`src/rtl/scan_pkg.sv`:
```
// Shared types and constants for the scan sequencer slice.
package scan_pkg;

    localparam int NUM_CH      = 8;
    localparam int SEL_W       = 3;
    localparam int DEF_DWELL_W = 16;
    localparam int DEF_BLANK_W = 8;

    typedef enum logic [1:0] {
        IDLE   = 2'd0,
        ACTIVE = 2'd1,
        BLANK  = 2'd2
    } state_t;

endpackage

```
`src/rtl/scan_sequencer_if.sv`:
```
// Control inputs and decoder-side outputs of the scan sequencer.
interface scan_sequencer_if
    import scan_pkg::*;
#(
    parameter int DWELL_W = DEF_DWELL_W,
    parameter int BLANK_W = DEF_BLANK_W
) ();

    logic               en;
    logic [NUM_CH-1:0]  mask;
    logic [DWELL_W-1:0] dwell;
    logic [BLANK_W-1:0] blank;
    logic [SEL_W-1:0]   sel;
    logic               sel_valid;
    logic               wrap;
    logic               busy;

    modport master (
        output en, mask, dwell, blank,
        input  sel, sel_valid, wrap, busy
    );

    modport slave (
        input  en, mask, dwell, blank,
        output sel, sel_valid, wrap, busy
    );

endinterface

```
`src/rtl/mask_next_sel.sv`:
```
// Finds the first enabled channel strictly above cur_sel, searching upward modulo NUM_CH.
// With cur_sel = NUM_CH-1 the result is the lowest enabled channel.
module mask_next_sel
    import scan_pkg::*;
(
    input  logic [NUM_CH-1:0] mask,
    input  logic [SEL_W-1:0]  cur_sel,
    output logic [SEL_W-1:0]  next_sel,
    output logic              wraps,
    output logic              none
);

    logic [SEL_W-1:0] idx_s;

    // Walk candidates from farthest to nearest so the nearest enabled one wins.
    always_comb begin
        next_sel = cur_sel;
        idx_s    = cur_sel;
        for (int i = NUM_CH; i >= 1; i--) begin
            idx_s    = cur_sel + SEL_W'(i);
            next_sel = mask[idx_s] ? idx_s : next_sel;
        end
    end

    assign none  = (mask == {NUM_CH{1'b0}});
    assign wraps = !none && (next_sel <= cur_sel);

endmodule

```
`src/rtl/scan_sequencer.sv`:
```
// Channel scan sequencer: walks enabled channels with a per-channel dwell
// and optional blanking gap, driving a registered 3-to-8 decoder select.
module scan_sequencer
    import scan_pkg::*;
#(
    parameter int DWELL_W = DEF_DWELL_W,
    parameter int BLANK_W = DEF_BLANK_W
) (
    input  logic              clk,
    input  logic              rst_n,
    scan_sequencer_if.slave   bus
);

    state_t             state_r, state_n;
    logic [SEL_W-1:0]   sel_r, sel_n;
    logic               sel_valid_r, sel_valid_n;
    logic               wrap_r, wrap_n;
    logic               busy_r, busy_n;
    logic [DWELL_W-1:0] dwell_cnt_r, dwell_n;
    logic [BLANK_W-1:0] blank_cnt_r, blank_n;

    logic               load_s, load_wrap_s;
    logic [SEL_W-1:0]   cur_sel_s, nxt_sel_s;
    logic               nxt_wraps_s, nxt_none_s;

    // From IDLE the search starts above the top channel, yielding the lowest set bit.
    assign cur_sel_s = (state_r == IDLE) ? SEL_W'(NUM_CH - 1) : sel_r;

    mask_next_sel u_next (
        .mask     (bus.mask),
        .cur_sel  (cur_sel_s),
        .next_sel (nxt_sel_s),
        .wraps    (nxt_wraps_s),
        .none     (nxt_none_s)
    );

    // Next-state and next-output logic.
    always_comb begin
        state_n     = state_r;
        sel_n       = sel_r;
        sel_valid_n = sel_valid_r;
        wrap_n      = 1'b0;
        busy_n      = busy_r;
        dwell_n     = dwell_cnt_r;
        blank_n     = blank_cnt_r;
        load_s      = 1'b0;
        load_wrap_s = 1'b0;
        if (!bus.en) begin
            state_n     = IDLE;
            sel_valid_n = 1'b0;
            busy_n      = 1'b0;
            dwell_n     = {DWELL_W{1'b0}};
            blank_n     = {BLANK_W{1'b0}};
        end else begin
            case (state_r)
                IDLE: begin
                    if (!nxt_none_s) begin
                        load_s = 1'b1;
                    end else begin
                        sel_valid_n = 1'b0;
                        busy_n      = 1'b0;
                    end
                end
                ACTIVE: begin
                    if (dwell_cnt_r > DWELL_W'(1)) begin
                        dwell_n = dwell_cnt_r - DWELL_W'(1);
                    end else if (blank_cnt_r != {BLANK_W{1'b0}}) begin
                        state_n     = BLANK;
                        sel_valid_n = 1'b0;
                    end else if (nxt_none_s) begin
                        state_n     = IDLE;
                        sel_valid_n = 1'b0;
                        busy_n      = 1'b0;
                        dwell_n     = {DWELL_W{1'b0}};
                    end else begin
                        load_s      = 1'b1;
                        load_wrap_s = nxt_wraps_s;
                    end
                end
                BLANK: begin
                    if (blank_cnt_r > BLANK_W'(1)) begin
                        blank_n = blank_cnt_r - BLANK_W'(1);
                    end else if (nxt_none_s) begin
                        state_n     = IDLE;
                        sel_valid_n = 1'b0;
                        busy_n      = 1'b0;
                        dwell_n     = {DWELL_W{1'b0}};
                        blank_n     = {BLANK_W{1'b0}};
                    end else begin
                        load_s      = 1'b1;
                        load_wrap_s = nxt_wraps_s;
                    end
                end
                default: begin
                    state_n     = IDLE;
                    sel_valid_n = 1'b0;
                    busy_n      = 1'b0;
                end
            endcase
            // dwell and blank are captured only when a channel's ACTIVE period starts.
            if (load_s) begin
                state_n     = ACTIVE;
                sel_n       = nxt_sel_s;
                sel_valid_n = 1'b1;
                busy_n      = 1'b1;
                wrap_n      = load_wrap_s;
                dwell_n     = (bus.dwell == {DWELL_W{1'b0}}) ? DWELL_W'(1) : bus.dwell;
                blank_n     = bus.blank;
            end else begin
                wrap_n      = 1'b0;
            end
        end
    end

    // State, counter and output registers.
    always_ff @(posedge clk or negedge rst_n) begin
        if (!rst_n) begin
            state_r     <= IDLE;
            sel_r       <= {SEL_W{1'b0}};
            sel_valid_r <= 1'b0;
            wrap_r      <= 1'b0;
            busy_r      <= 1'b0;
            dwell_cnt_r <= {DWELL_W{1'b0}};
            blank_cnt_r <= {BLANK_W{1'b0}};
        end else begin
            state_r     <= state_n;
            sel_r       <= sel_n;
            sel_valid_r <= sel_valid_n;
            wrap_r      <= wrap_n;
            busy_r      <= busy_n;
            dwell_cnt_r <= dwell_n;
            blank_cnt_r <= blank_n;
        end
    end

    assign bus.sel       = sel_r;
    assign bus.sel_valid = sel_valid_r;
    assign bus.wrap      = wrap_r;
    assign bus.busy      = busy_r;

endmodule
```
`src/flat_wrapper.sv`:
```
// flat-port wrapper written by rule: the top's interface ports become plain ports
module scan_sequencer_flat import scan_pkg::*;
#(
    parameter int DWELL_W = DEF_DWELL_W,
    parameter int BLANK_W = DEF_BLANK_W
)
  (clk, rst_n, bus_en, bus_mask, bus_dwell, bus_blank, bus_sel, bus_sel_valid, bus_wrap, bus_busy);
  scan_sequencer_if #(.DWELL_W(DWELL_W), .BLANK_W(BLANK_W)) bus_i ();
  input  logic clk;
  input  logic rst_n;
  input wire logic [$bits(bus_i.en)-1:0] bus_en;
  input wire logic [$bits(bus_i.mask)-1:0] bus_mask;
  input wire logic [$bits(bus_i.dwell)-1:0] bus_dwell;
  input wire logic [$bits(bus_i.blank)-1:0] bus_blank;
  output wire logic [$bits(bus_i.sel)-1:0] bus_sel;
  output wire logic [$bits(bus_i.sel_valid)-1:0] bus_sel_valid;
  output wire logic [$bits(bus_i.wrap)-1:0] bus_wrap;
  output wire logic [$bits(bus_i.busy)-1:0] bus_busy;
  assign bus_i.en = bus_en;
  assign bus_i.mask = bus_mask;
  assign bus_i.dwell = bus_dwell;
  assign bus_i.blank = bus_blank;
  assign bus_sel = bus_i.sel;
  assign bus_sel_valid = bus_i.sel_valid;
  assign bus_wrap = bus_i.wrap;
  assign bus_busy = bus_i.busy;
  scan_sequencer #(.DWELL_W(DWELL_W), .BLANK_W(BLANK_W)) u_core (.clk(clk), .rst_n(rst_n), .bus(bus_i));
endmodule
```
`config.mk`:
```
export PLATFORM = ihp-sg13g2
export DESIGN_NAME = scan_sequencer_flat
export DESIGN_NICKNAME = d
export VERILOG_FILES = /design/src/rtl/scan_pkg.sv /design/src/rtl/scan_sequencer_if.sv /design/src/rtl/mask_next_sel.sv /design/src/rtl/scan_sequencer.sv /design/src/flat_wrapper.sv
export SDC_FILE = /design/constraint.sdc
export NUM_CORES = 1
export LEC_CHECK = 0
export ABC_AREA = 1
export BUFFER_PORTS_ARGS = -buffer_cell sg13g2_buf_4
export CAP_MARGIN = 25
export CORE_MARGIN = 35
export CORE_UTILIZATION = 45
export CTS_BUF_LIST = sg13g2_buf_4
export DETAILED_ROUTE_END_ITERATION = 10
export HOLD_SLACK_MARGIN = 0.05
export PLACE_DENSITY = 0.65
export SYNTH_ARGS = -nofsm -noshare
export SYNTH_HDL_FRONTEND = slang
export SYNTH_SLANG_ARGS = --single-unit
```
`constraint.sdc`:
```
create_clock -name clk -period 2.9 [get_ports clk]
set_input_delay 0.435 -clock clk [delete_from_list [all_inputs] [get_ports clk]]
set_output_delay 0.435 -clock clk [all_outputs]
set_load 0.02 [all_outputs]
```
==> flow_summary.json, run 1 <==
{
  "hold-path-cell-count": 2,
  "yosysSeqAreaShare": 0.3274,
  "routed_wl_mm": 10.86,
  "finalInstanceArea_um2": 5521,
  "syn-instance-count": 419,
  "dr_wl_metal3_mm": 4.731,
  "path_max_fanout": 8,
  "die-height_um": 173.2,
  "remaining_drc_errors": 0,
  "place_ws_ps": 511.9,
  "final_cell_mix": "nand2_1 (123), buf_4 (49), nor2_1 (44)",
  "boundaryPins": 41,
  "crit_type": "in2reg",
  "crit_family": "simple AND/OR/NAND/NOR gates",
  "drv_cap": 0,
  "wl_per_cell_um": 22.76,
  "ctsRootBufferMaster": "buf_4",
  "worst-path-stages": 14,
  "core_um2": 10100,
  "rsz0062_at_grt": "false",
  "grt_overflow_total": 0,
  "grt_pass1_wl_mm": 17.55,
  "fmax_ghz": 0.4590,
  "syn_to_final_growth_pct": 15.31,
  "cellPowerDensity_nw_per_um2": 306.3,
  "die_x_um": 173.2,
  "wl_metal2_mm": 5.524,
  "dp_hpwl_mm": 9.001,
  "yosys_warnings": 1,
  "arrival_ps": 2270,
  "end_kind": "flip-flop",
  "tightest_slew_ps": 354.5,
  "reg2regPathDepth": 15,
  "syn_area_um2": 4788,
  "period_share": 0.7513,
  "power_mw": 1.691,
  "die_area_um2": 29980,
  "cts.clk_slew.worst_paths_ps": 40,
  "period_needed_ps": 2179,
  "status": "completed",
  "fin_setup_tns_ps": 0,
  "num_rows": 26,
  "clock_latency_ps": 220,
  "start_util": 0.4743,
  "drtIter0Drc": 188,
  "skew_ps": 5.479,
  "relSlewSlack": 0.8586,
  "fillers": 624,
  "drv_fanout": 0,
  "nets": 514,
  "cts.sinks": 32,
  "power_leakage_nw": 308.3,
  "cts_resized": 0,
  "wl_metal4_um": 599,
  "cts_made_buffers": 9,
  "dr.pass1.iters": 4,
  "via_count": 2884,
  "cts_hold_buf": 0,
  "vdd_drop_max_v": 0.003432,
  "htreeDepth": 3,
  "setup_violations": 0,
  "worstPathCellList": "buf_4 > inv_1 > nand4_1 > nor4_2 > nor2_2 > nand2_1 > nand3_1 > nor2_2 > nand4_1 > nand2_2 > buf_1 > buf_1 > nand2_1 > o21ai_1",
  "tap_cells": 0,
  "port_buffers": 40,
  "multi_input_area_um2": 2870,
  "yosysTopAreaCellShare": 0.3274,
  "finalWeightedCongestion": 0.5065,
  "worstSetupStartpointType": "primary input",
  "synthTopCellsByArea": "dfrbpq_1 (33%), nand2_1 (19%), nor2_1 (6.7%)",
  "cts_buffer_depth": 2,
  "synth_area_per_cell_um2": 11.43,
  "placed_area_um2": 5391,
  "ant_nets": 0,
  "seqCellArea_um2": 1568,
  "synth_nets": 454,
  "cts_tree": "done",
  "track_usage": 0.04908,
  "yosysTopAreaCell": "dfrbpq_1",
  "layout_commonest_cell": "nand2_1",
  "slowest_delay_ps": 240,
  "setup_ws_ps": 721.2,
  "slew_viol_final": 0,
  "required_ps": 2990,
  "crit_buf_inv": 4,
  "synth-seq-cells": 32,
  "grt_antenna_before_repair": 0,
  "synth.distinct_cells": 25,
  "layout-drive-gt1-share": 0.1426,
  "diodes": 0,
  "cts_setup_buffers": 0,
  "min_path_type": "reg2reg",
  "grt_max_degree": 9,
  "vias_per_cell": 6.046,
  "slowest_stage": "nand4_1",
  "grt_pass1_vias": 2875,
  "hold_viol": 0
}
[flip-flops by register name, indices dropped and copies added, names as in the netlist]
| register | cells |
|---|---|
| u_core.bus.sel_valid | 1 |
| u_core.state_r | 2 |
| u_core.bus.busy | 1 |
| u_core.bus.sel | 3 |
| u_core.bus.wrap | 1 |
| u_core.blank_cnt_r | 8 |
| u_core.dwell_cnt_r | 16 |
[worst register-to-register path: stages, from the launching register on]
cell,delay (ps)
dfrbpq_1,210
nor2_2,80
nand2_2,70
nor2_2,80
nand2_2,70
nor2_2,90
nand2_2,80
nor2_2,70
nand4_1,170
nand3_1,130
nor2_2,110
nand4_1,100
nand2_2,130
buf_1,140
buf_1,150
o21ai_1,110
[area by class of cell]
| type | instances | share of cell area |
|---|---|---|
| Clock buffer | 9 | 0.02366 |
| Inverter | 44 | 0.04371 |
| Multi-Input combinational cell | 334 | 0.5199 |
| Sequential cell | 32 | 0.2839 |
| Timing Repair Buffer | 58 | 0.1288 |
[routing by layer]
metal,vias up,track usage,part of all wire
Metal2,1265,0.1231,0.51
Metal5,-,0,0
Metal3,102,0.07725,0.44
Metal1,1517,-,-
Metal4,0,0.0008608,0.055
[final timing paths]
check / startpoint / endpoint / slack, ps
setup / recovery: bus_mask[5] / u_core.dwell_cnt_r[4] / 720
hold / removal: u_core.dwell_cnt_r[15] / u_core.dwell_cnt_r[15] / 290
setup reg to reg: u_core.blank_cnt_r[1] / u_core.dwell_cnt_r[4] / 970
hold reg to reg: u_core.dwell_cnt_r[15] / u_core.dwell_cnt_r[15] / 290
max in group asynchronous: rst_n / u_core.blank_cnt_r[4] / 1750
min in group asynchronous: rst_n / u_core.dwell_cnt_r[1] / 410
[synth_stat cells]
master and number:
o21ai_1 33, buf_2 2, nand2_2 5, a21oi_1 27, nand4_1 6, buf_8 2, xnor2_1 4, nor2_2 10
and2_1 1, a22oi_1 15, buf_1 4, a21o_1 5, nor2b_1 12, nor4_1 6, nand2_1 123, nand2b_1 6
nor3_1 10, nor3_2 2, buf_4 1, nor2_1 44, inv_2 1, inv_1 43, dfrbpq_1 32, nor4_2 1
nand3_1 24
[power breakdown]
| group | internal (mW) | switching (mW) | total (mW) |
|---|---|---|---|
| sequential | 0.717 | 0.0650 | 0.782 |
| combinational | 0.268 | 0.423 | 0.691 |
| clock | 0.113 | 0.105 | 0.218 |
[cells by family (layout without fill, tap and decap cells)]
family | count (synthesis) | after routing | share of synthesized area
DFF | 32 | 32 | 0.3274
and+or+nand+nor | 250 | 250 | 0.4263
buffers and inverters | 53 | 111 | 0.07314
xor gates and xnor gates | 4 | 4 | 0.01213
AOI/OAI and AO/OA | 80 | 80 | 0.1609
[through the flow]
stage | util | hold WS [ps] | instances
floorplan | - | 263.2 | 419
global placement | 0.5340 | 280.4 | 468
detailed placement | 0.5340 | 278.9 | 468
CTS | 0.5469 | 290.0 | 477
global route | 0.5469 | 315.4 | 477
finish | 0.5469 | 288.8 | 477
Power figures use the tool's default switching activity.
==> inputs of run 2 (changes only) <==
--- a/config.mk
+++ b/config.mk
@@ -13,7 +13,7 @@
 export CTS_BUF_LIST = sg13g2_buf_4
 export DETAILED_ROUTE_END_ITERATION = 10
 export HOLD_SLACK_MARGIN = 0.05
-export PLACE_DENSITY = 0.65
+export PLACE_DENSITY = 0.68
 export SYNTH_ARGS = -nofsm -noshare
 export SYNTH_HDL_FRONTEND = slang
 export SYNTH_SLANG_ARGS = --single-unit
==> constraint.sdc (replaced) <==
create_clock -name clk -period 2 [get_ports clk]
set_input_delay 0.3 -clock clk [delete_from_list [all_inputs] [get_ports clk]]
set_output_delay 0.3 -clock clk [all_outputs]
set_load 0.02 [all_outputs]
==> run 2 against run 1 <==
Against the previous run: setup slack lost 510 ps; global-route usage rose by 0.070 points; design area grew 2.0%; critical path depth grew 1; register-to-register slack got worse by 760 ps.
==> flow_summary.json, run 2 (synthesis results as in run 1) <==
{
  "slowest_stage": "dfrbpq_1",
  "layout-drive-gt1-share": 0.1516,
  "required_ps": 2110,
  "setup_violations": 0,
  "track_usage": 0.04978,
  "clkPwrFrac": 0.128,
  "power.switching_uw": 872.2,
  "finalWeightedCongestion": 0.4953,
  "drv_cap": 0,
  "period_share": 0.8946,
  "relSlewSlack": 0.8862,
  "start_util": 0.4743,
  "cellPowerDensity_nw_per_um2": 441.3,
  "die_area_um2": 29980,
  "clock_latency_ps": 220,
  "core_um2": 10100,
  "worstPathCellList": "nor2_2 > nand2_1 > nor2_1 > nand2b_1 > nor2_2 > nand2_1 > nor2_1 > nand2_2 > nor3_2 > nand3_1 > nor2_1 > a21oi_1 > o21ai_1 > nand2_1 > nand2_1",
  "die_x_um": 173.2,
  "cts_hold_buf": 0,
  "final_cell_mix": "nand2_1 (122), buf_4 (49), nor2_1 (43), inv_1 (43), o21ai_1 (33)",
  "remaining_drc_errors": 0,
  "cts.sinks": 32,
  "power_leakage_nw": 301.0,
  "crit_buf_inv": 0,
  "slew_viol_final": 0,
  "crit_path_frequent_cell": "nand2_1",
  "port_buffers": 40,
  "cts.clk_slew.worst_paths_ps": 40,
  "crit_family": "simple AND/OR/NAND/NOR gates",
  "stdcell_count": 488,
  "vias_per_cell": 5.982,
  "arrival_ps": 1900,
  "diodes": 0,
  "num_rows": 26,
  "tightest_slew_ps": 285.4,
  "end_kind": "flip-flop",
  "htreeDepth": 3,
  "grt_overflow_total": 0,
  "drv_fanout": 0,
  "hold_viol": 0,
  "grt_pass1_vias": 2877,
  "min_path_type": "in2reg",
  "die-height_um": 173.2,
  "fin_setup_tns_ps": 0,
  "power_switching_share": 0.3510,
  "fillers": 628,
  "path_max_fanout": 5,
  "ctsRootBufferMaster": "buf_4",
  "power_frac_comb": 0.421,
  "crit_type": "reg2reg",
  "rsz0062_at_grt": "false",
  "routed_wl_mm": 11.07,
  "largest_reg_flops": 16,
  "ant_nets": 0,
  "dp.cells": 477,
  "wl_per_cell_um": 22.68,
  "grt_pass1_wl_mm": 17.78,
  "fmax_ghz": 0.5589,
  "status": "completed",
  "syn_to_final_growth_pct": 17.58,
  "slowest_delay_ps": 210,
  "cts_buffer_depth": 2,
  "cts_tree": "done",
  "layout_commonest_cell": "nand2_1",
  "cts_made_buffers": 9,
  "period_needed_ps": 1789,
  "vdd_drop_max_v": 0.007842,
  "boundaryPins": 41,
  "drtIter0Drc": 135,
  "grt_max_degree": 9,
  "dp_hpwl_mm": 9.212,
  "p_int_mw": 1.612,
  "seqPwrFrac": 0.451,
  "tap_cells": 0,
  "grt_antenna_before_repair": 0,
  "regMostFlops": "u_core.dwell_cnt_r",
  "skew_ps": 5.972,
  "nets": 525,
  "dr.pass1.iters": 4,
  "worstSetupStartpointType": "flip-flop",
  "via_count": 2919
}
-- run 2: cell types whose count changed in the layout (fill, tap and decap cells not counted), sizes merged --
cell  before  now
buf       67   78
-- run 2: power by group through the flow --
stage	Combinational (mW)	Clock, mW	Sequential, mW
after detailed placement	1.03	0	1.13
after floorplan	0.727	0	1.13
after CTS	1.03	0.327	1.12
after global routing	1.19	0.352	1.13
final	1.05	0.317	1.12
after global placement	1.01	0	1.13
-- run 2: metal layers --
metal   part of all wire  global-route usage  routed length, um
Metal4             0.022                   0                242
Metal5                 0                   0                  0
Metal3              0.45             0.07883               4926
Metal2              0.53              0.1251               5898
-- run 2: repair_timing --
| item | 4_1_cts | 5_1_grt |
|---|---|---|
| resized for setup | 0 | 5 |
| endpoints found under the setup margin | 0 | 23 |
| setup buffers | 0 | 2 |
-- run 2: cell type report --
type                       count  area (um^2)  share of cell area
clock buffer                   9        130.6             0.02320
sequential                    32         1568              0.2784
timing repair buffer          69        812.9              0.1444
multi-input combinational    334         2878              0.5111
inverter                      44        241.3             0.04286
-- run 2: through the flow --
step / power, mW / utilization / setup WS, ps / hold WS [ps] / cell area (um^2)
floorplan: 1.857 / - / 387.7 / 263.2 / 4788
global placement: 2.146 / 0.5421 / 193.0 / 279.4 / 5472
detailed placement: 2.161 / 0.5421 / 130.4 / 280.3 / 5472
CTS: 2.484 / 0.5550 / 145.3 / 231.1 / 5603
global route: 2.676 / 0.5577 / 0.9395 / 227.2 / 5630
finish: 2.485 / 0.5577 / 210.9 / 243.1 / 5630
-- run 2: final timing paths --
| check | startpoint | to | cells past startpoint | slack (ps) |
|---|---|---|---|---|
| min | bus_blank[7] | u_core.blank_cnt_r[7] | 3 | 240 |
| max reg2reg | u_core.dwell_cnt_r[1] | u_core.dwell_cnt_r[14] | 15 | 210 |
| min in group asynchronous | rst_n | u_core.dwell_cnt_r[13] | 1 | 290 |
| min reg2reg | u_core.dwell_cnt_r[15] | u_core.dwell_cnt_r[15] | 2 | 290 |
| max in group asynchronous | rst_n | u_core.dwell_cnt_r[5] | 3 | 1210 |
| max | u_core.dwell_cnt_r[1] | u_core.dwell_cnt_r[14] | 15 | 210 |
-- run 2: tightest hold or removal path: cells and delay by family --
| family | cells | cell delay, ps |
|---|---|---|
| buffers and inverters | 1 | 60 |
| AO/OA/AOI/OAI | 1 | 40 |
| AND/OR/NAND/NOR | 1 | 30 |
==> inputs of run 3 (changes only) <==
--- a/config.mk
+++ b/config.mk
@@ -8,6 +8,7 @@
 export ABC_AREA = 1
 export BUFFER_PORTS_ARGS = -buffer_cell sg13g2_buf_4
 export CAP_MARGIN = 25
+export CORE_ASPECT_RATIO = 0.8
 export CORE_MARGIN = 35
 export CORE_UTILIZATION = 45
 export CTS_BUF_LIST = sg13g2_buf_4
==> run 3 against run 2 <==
Against the previous run: cell count did not move; utilization rose by 0.52 points; non-clock buffer count did not move; critical path depth fell by 1; sequential power barely moved; global-route usage rose by 0.23 points; via count rose by 2.2%.
==> flow_summary.json, run 3 (synthesis results as in run 1) <==
{
  "status": "completed",
  "placed_area_um2": 5458,
  "grt_antenna_before_repair": 0,
  "ctsRootBufferMaster": "buf_4",
  "vdd_drop_max_v": 0.009366,
  "slowest_stage": "dfrbpq_1",
  "cellPowerDensity_nw_per_um2": 446.5,
  "drtIter0Drc": 180,
  "core_um2": 10020,
  "cts_tree": "done",
  "relSlewSlack": 0.8689,
  "die_area_um2": 30070,
  "cts_hold_buf": 0,
  "grt_max_degree": 9,
  "period_needed_ps": 1888,
  "fmax_ghz": 0.5296,
  "routed_wl_mm": 11.71,
  "required_ps": 2100,
  "fillers": 599,
  "num_rows": 23,
  "slowest_delay_ps": 220,
  "period_share": 0.9441,
  "use_metal2": 0.1185,
  "die_x_um": 185.3,
  "power_frac_comb": 0.419,
  "dp_hpwl_mm": 9.381,
  "cts.clk_slew.worst_paths_ps": 40,
  "clock_latency_ps": 220,
  "crit_path_frequent_cell": "nand2_1",
  "grt_pass1_vias": 3012,
  "drv_cap": 0,
  "dp.cells": 475,
  "port_buffers": 40,
  "finalWeightedCongestion": 0.5204,
  "diodes": 0,
  "crit_family": "simple AND/OR/NAND/NOR gates",
  "ant_nets": 0,
  "slew_viol_final": 0,
  "remaining_drc_errors": 0,
  "cts.sinks": 32,
  "tap_cells": 0,
  "wl_per_cell_um": 24.00,
  "crit_buf_inv": 0,
  "power_leakage_nw": 297.5,
  "worstSetupStartpointType": "flip-flop",
  "grtUsagemetal3": 0.09203,
  "clkPwrFrac": 0.131,
  "setup_violations": 0,
  "nets": 525,
  "min_path_type": "in2reg",
  "grt_util_metal4": 0,
  "hold_viol": 0,
  "skew_ps": 10.90,
  "arrival_ps": 1990,
  "dr.pass1.iters": 4,
  "finalInstanceArea_um2": 5637,
  "place_ws_ps": 57.99,
  "htreeDepth": 3,
  "seqPwrFrac": 0.450,
  "cts_made_buffers": 9,
  "multi_input_area_um2": 2881,
  "top_usage_layer": "Metal2",
  "end_kind": "flip-flop",
  "syn_to_final_growth_pct": 17.73,
  "die-height_um": 162.3,
  "start_util": 0.4781,
  "worstPathCellList": "nor2_2 > nand2_1 > nor2_2 > nand2b_1 > nor2_2 > nand2_1 > nor2_1 > nand2_2 > nor3_2 > nand2_1 > o21ai_1 > nand3_1 > nand2_1 > nand2_1",
  "seqCellArea_um2": 1568,
  "boundaryPins": 41,
  "layout_commonest_cell": "nand2_1",
  "power_switching_share": 0.3596,
  "largest_reg_flops": 16,
  "p_int_mw": 1.612,
  "drv_fanout": 0,
  "power.switching_uw": 905.1,
  "vias_per_cell": 6.115,
  "cts_buffer_depth": 2,
  "layout-drive-gt1-share": 0.1516,
  "setup_ws_ps": 111.9,
  "path_max_fanout": 5,
  "via_count": 2984,
  "final_core_util": 0.5629,
  "grt_overflow_total": 0,
  "tightest_slew_ps": 328.7,
  "grt_pass1_wl_mm": 18.15,
  "final_cell_mix": "nand2_1 (122), buf_4 (50), inv_1 (43)",
  "regMostFlops": "u_core.dwell_cnt_r",
  "track_usage": 0.05203,
  "crit_type": "reg2reg",
  "stdcell_count": 488
}
run 3: cell types whose count changed in the layout (fill, tap and decap cells not counted):
cell    before  now
buf_2        3    1
buf_1       25   26
buf_4       49   50
nor2_1      43   42
nor2_2      11   12
run 3: worst paths after layout:
kind / end / from / slack (ps) / cells after the start
min in group asynchronous: u_core.blank_cnt_r[1] / rst_n / 290 / 1
worst min-delay path: u_core.blank_cnt_r[7] / bus_blank[7] / 240 / 3
worst max register to register: u_core.dwell_cnt_r[15] / u_core.dwell_cnt_r[1] / 110 / 14
worst max-delay path: u_core.dwell_cnt_r[15] / u_core.dwell_cnt_r[1] / 110 / 14
worst min register to register: u_core.dwell_cnt_r[15] / u_core.dwell_cnt_r[15] / 320 / 2
max in group asynchronous: u_core.dwell_cnt_r[15] / rst_n / 1390 / 2
run 3: cell type report:
type / count / share of cell area
timing repair buffer: 69 / 0.1448
clock buffer: 9 / 0.02317
inverter: 44 / 0.04281
sequential: 32 / 0.2781
multi-input combinational: 334 / 0.5111
run 3: tightest hold or removal path: cells and delay by family:
kind | cells | cell delay [ps]
buffers and inverters | 1 | 60
AND/OR/NAND/NOR | 1 | 40
AO/OA/AOI/OAI | 1 | 40
run 3: metrics by stage:
stage | hold slack, ps | TNS, ps | power [mW]
after floorplan | 263.2 | 0 | 1.857
after global placement | 299.0 | 0 | 2.146
after detailed placement | 301.1 | 0 | 2.161
after CTS | 223.0 | 0 | 2.492
after global routing | 217.5 | -36.88 | 2.682
final | 237.9 | 0 | 2.517
run 3: power by group through the flow:
stage          Sequential, mW  Combinational (mW)  Clock (mW)
2_1_floorplan            1.13               0.727           0
3_3_place_gp             1.14                1.01           0
6_report                 1.13                1.05       0.331
5_1_grt                  1.15                1.17       0.362
3_5_place_dp             1.14                1.02           0
4_1_cts                  1.13                1.03       0.336
run 3: metal layers:
metal | vias up | wire length [um]
Metal1 | 1540 | -
Metal5 | - | 66
Metal2 | 1343 | 5603
Metal4 | 6 | 487
Metal3 | 95 | 5554
run 3: timing repair:
action	4_1_cts	5_1_grt
gates resized for setup	0	6
setup buffers	0	4
setup endpoints to repair	0	21
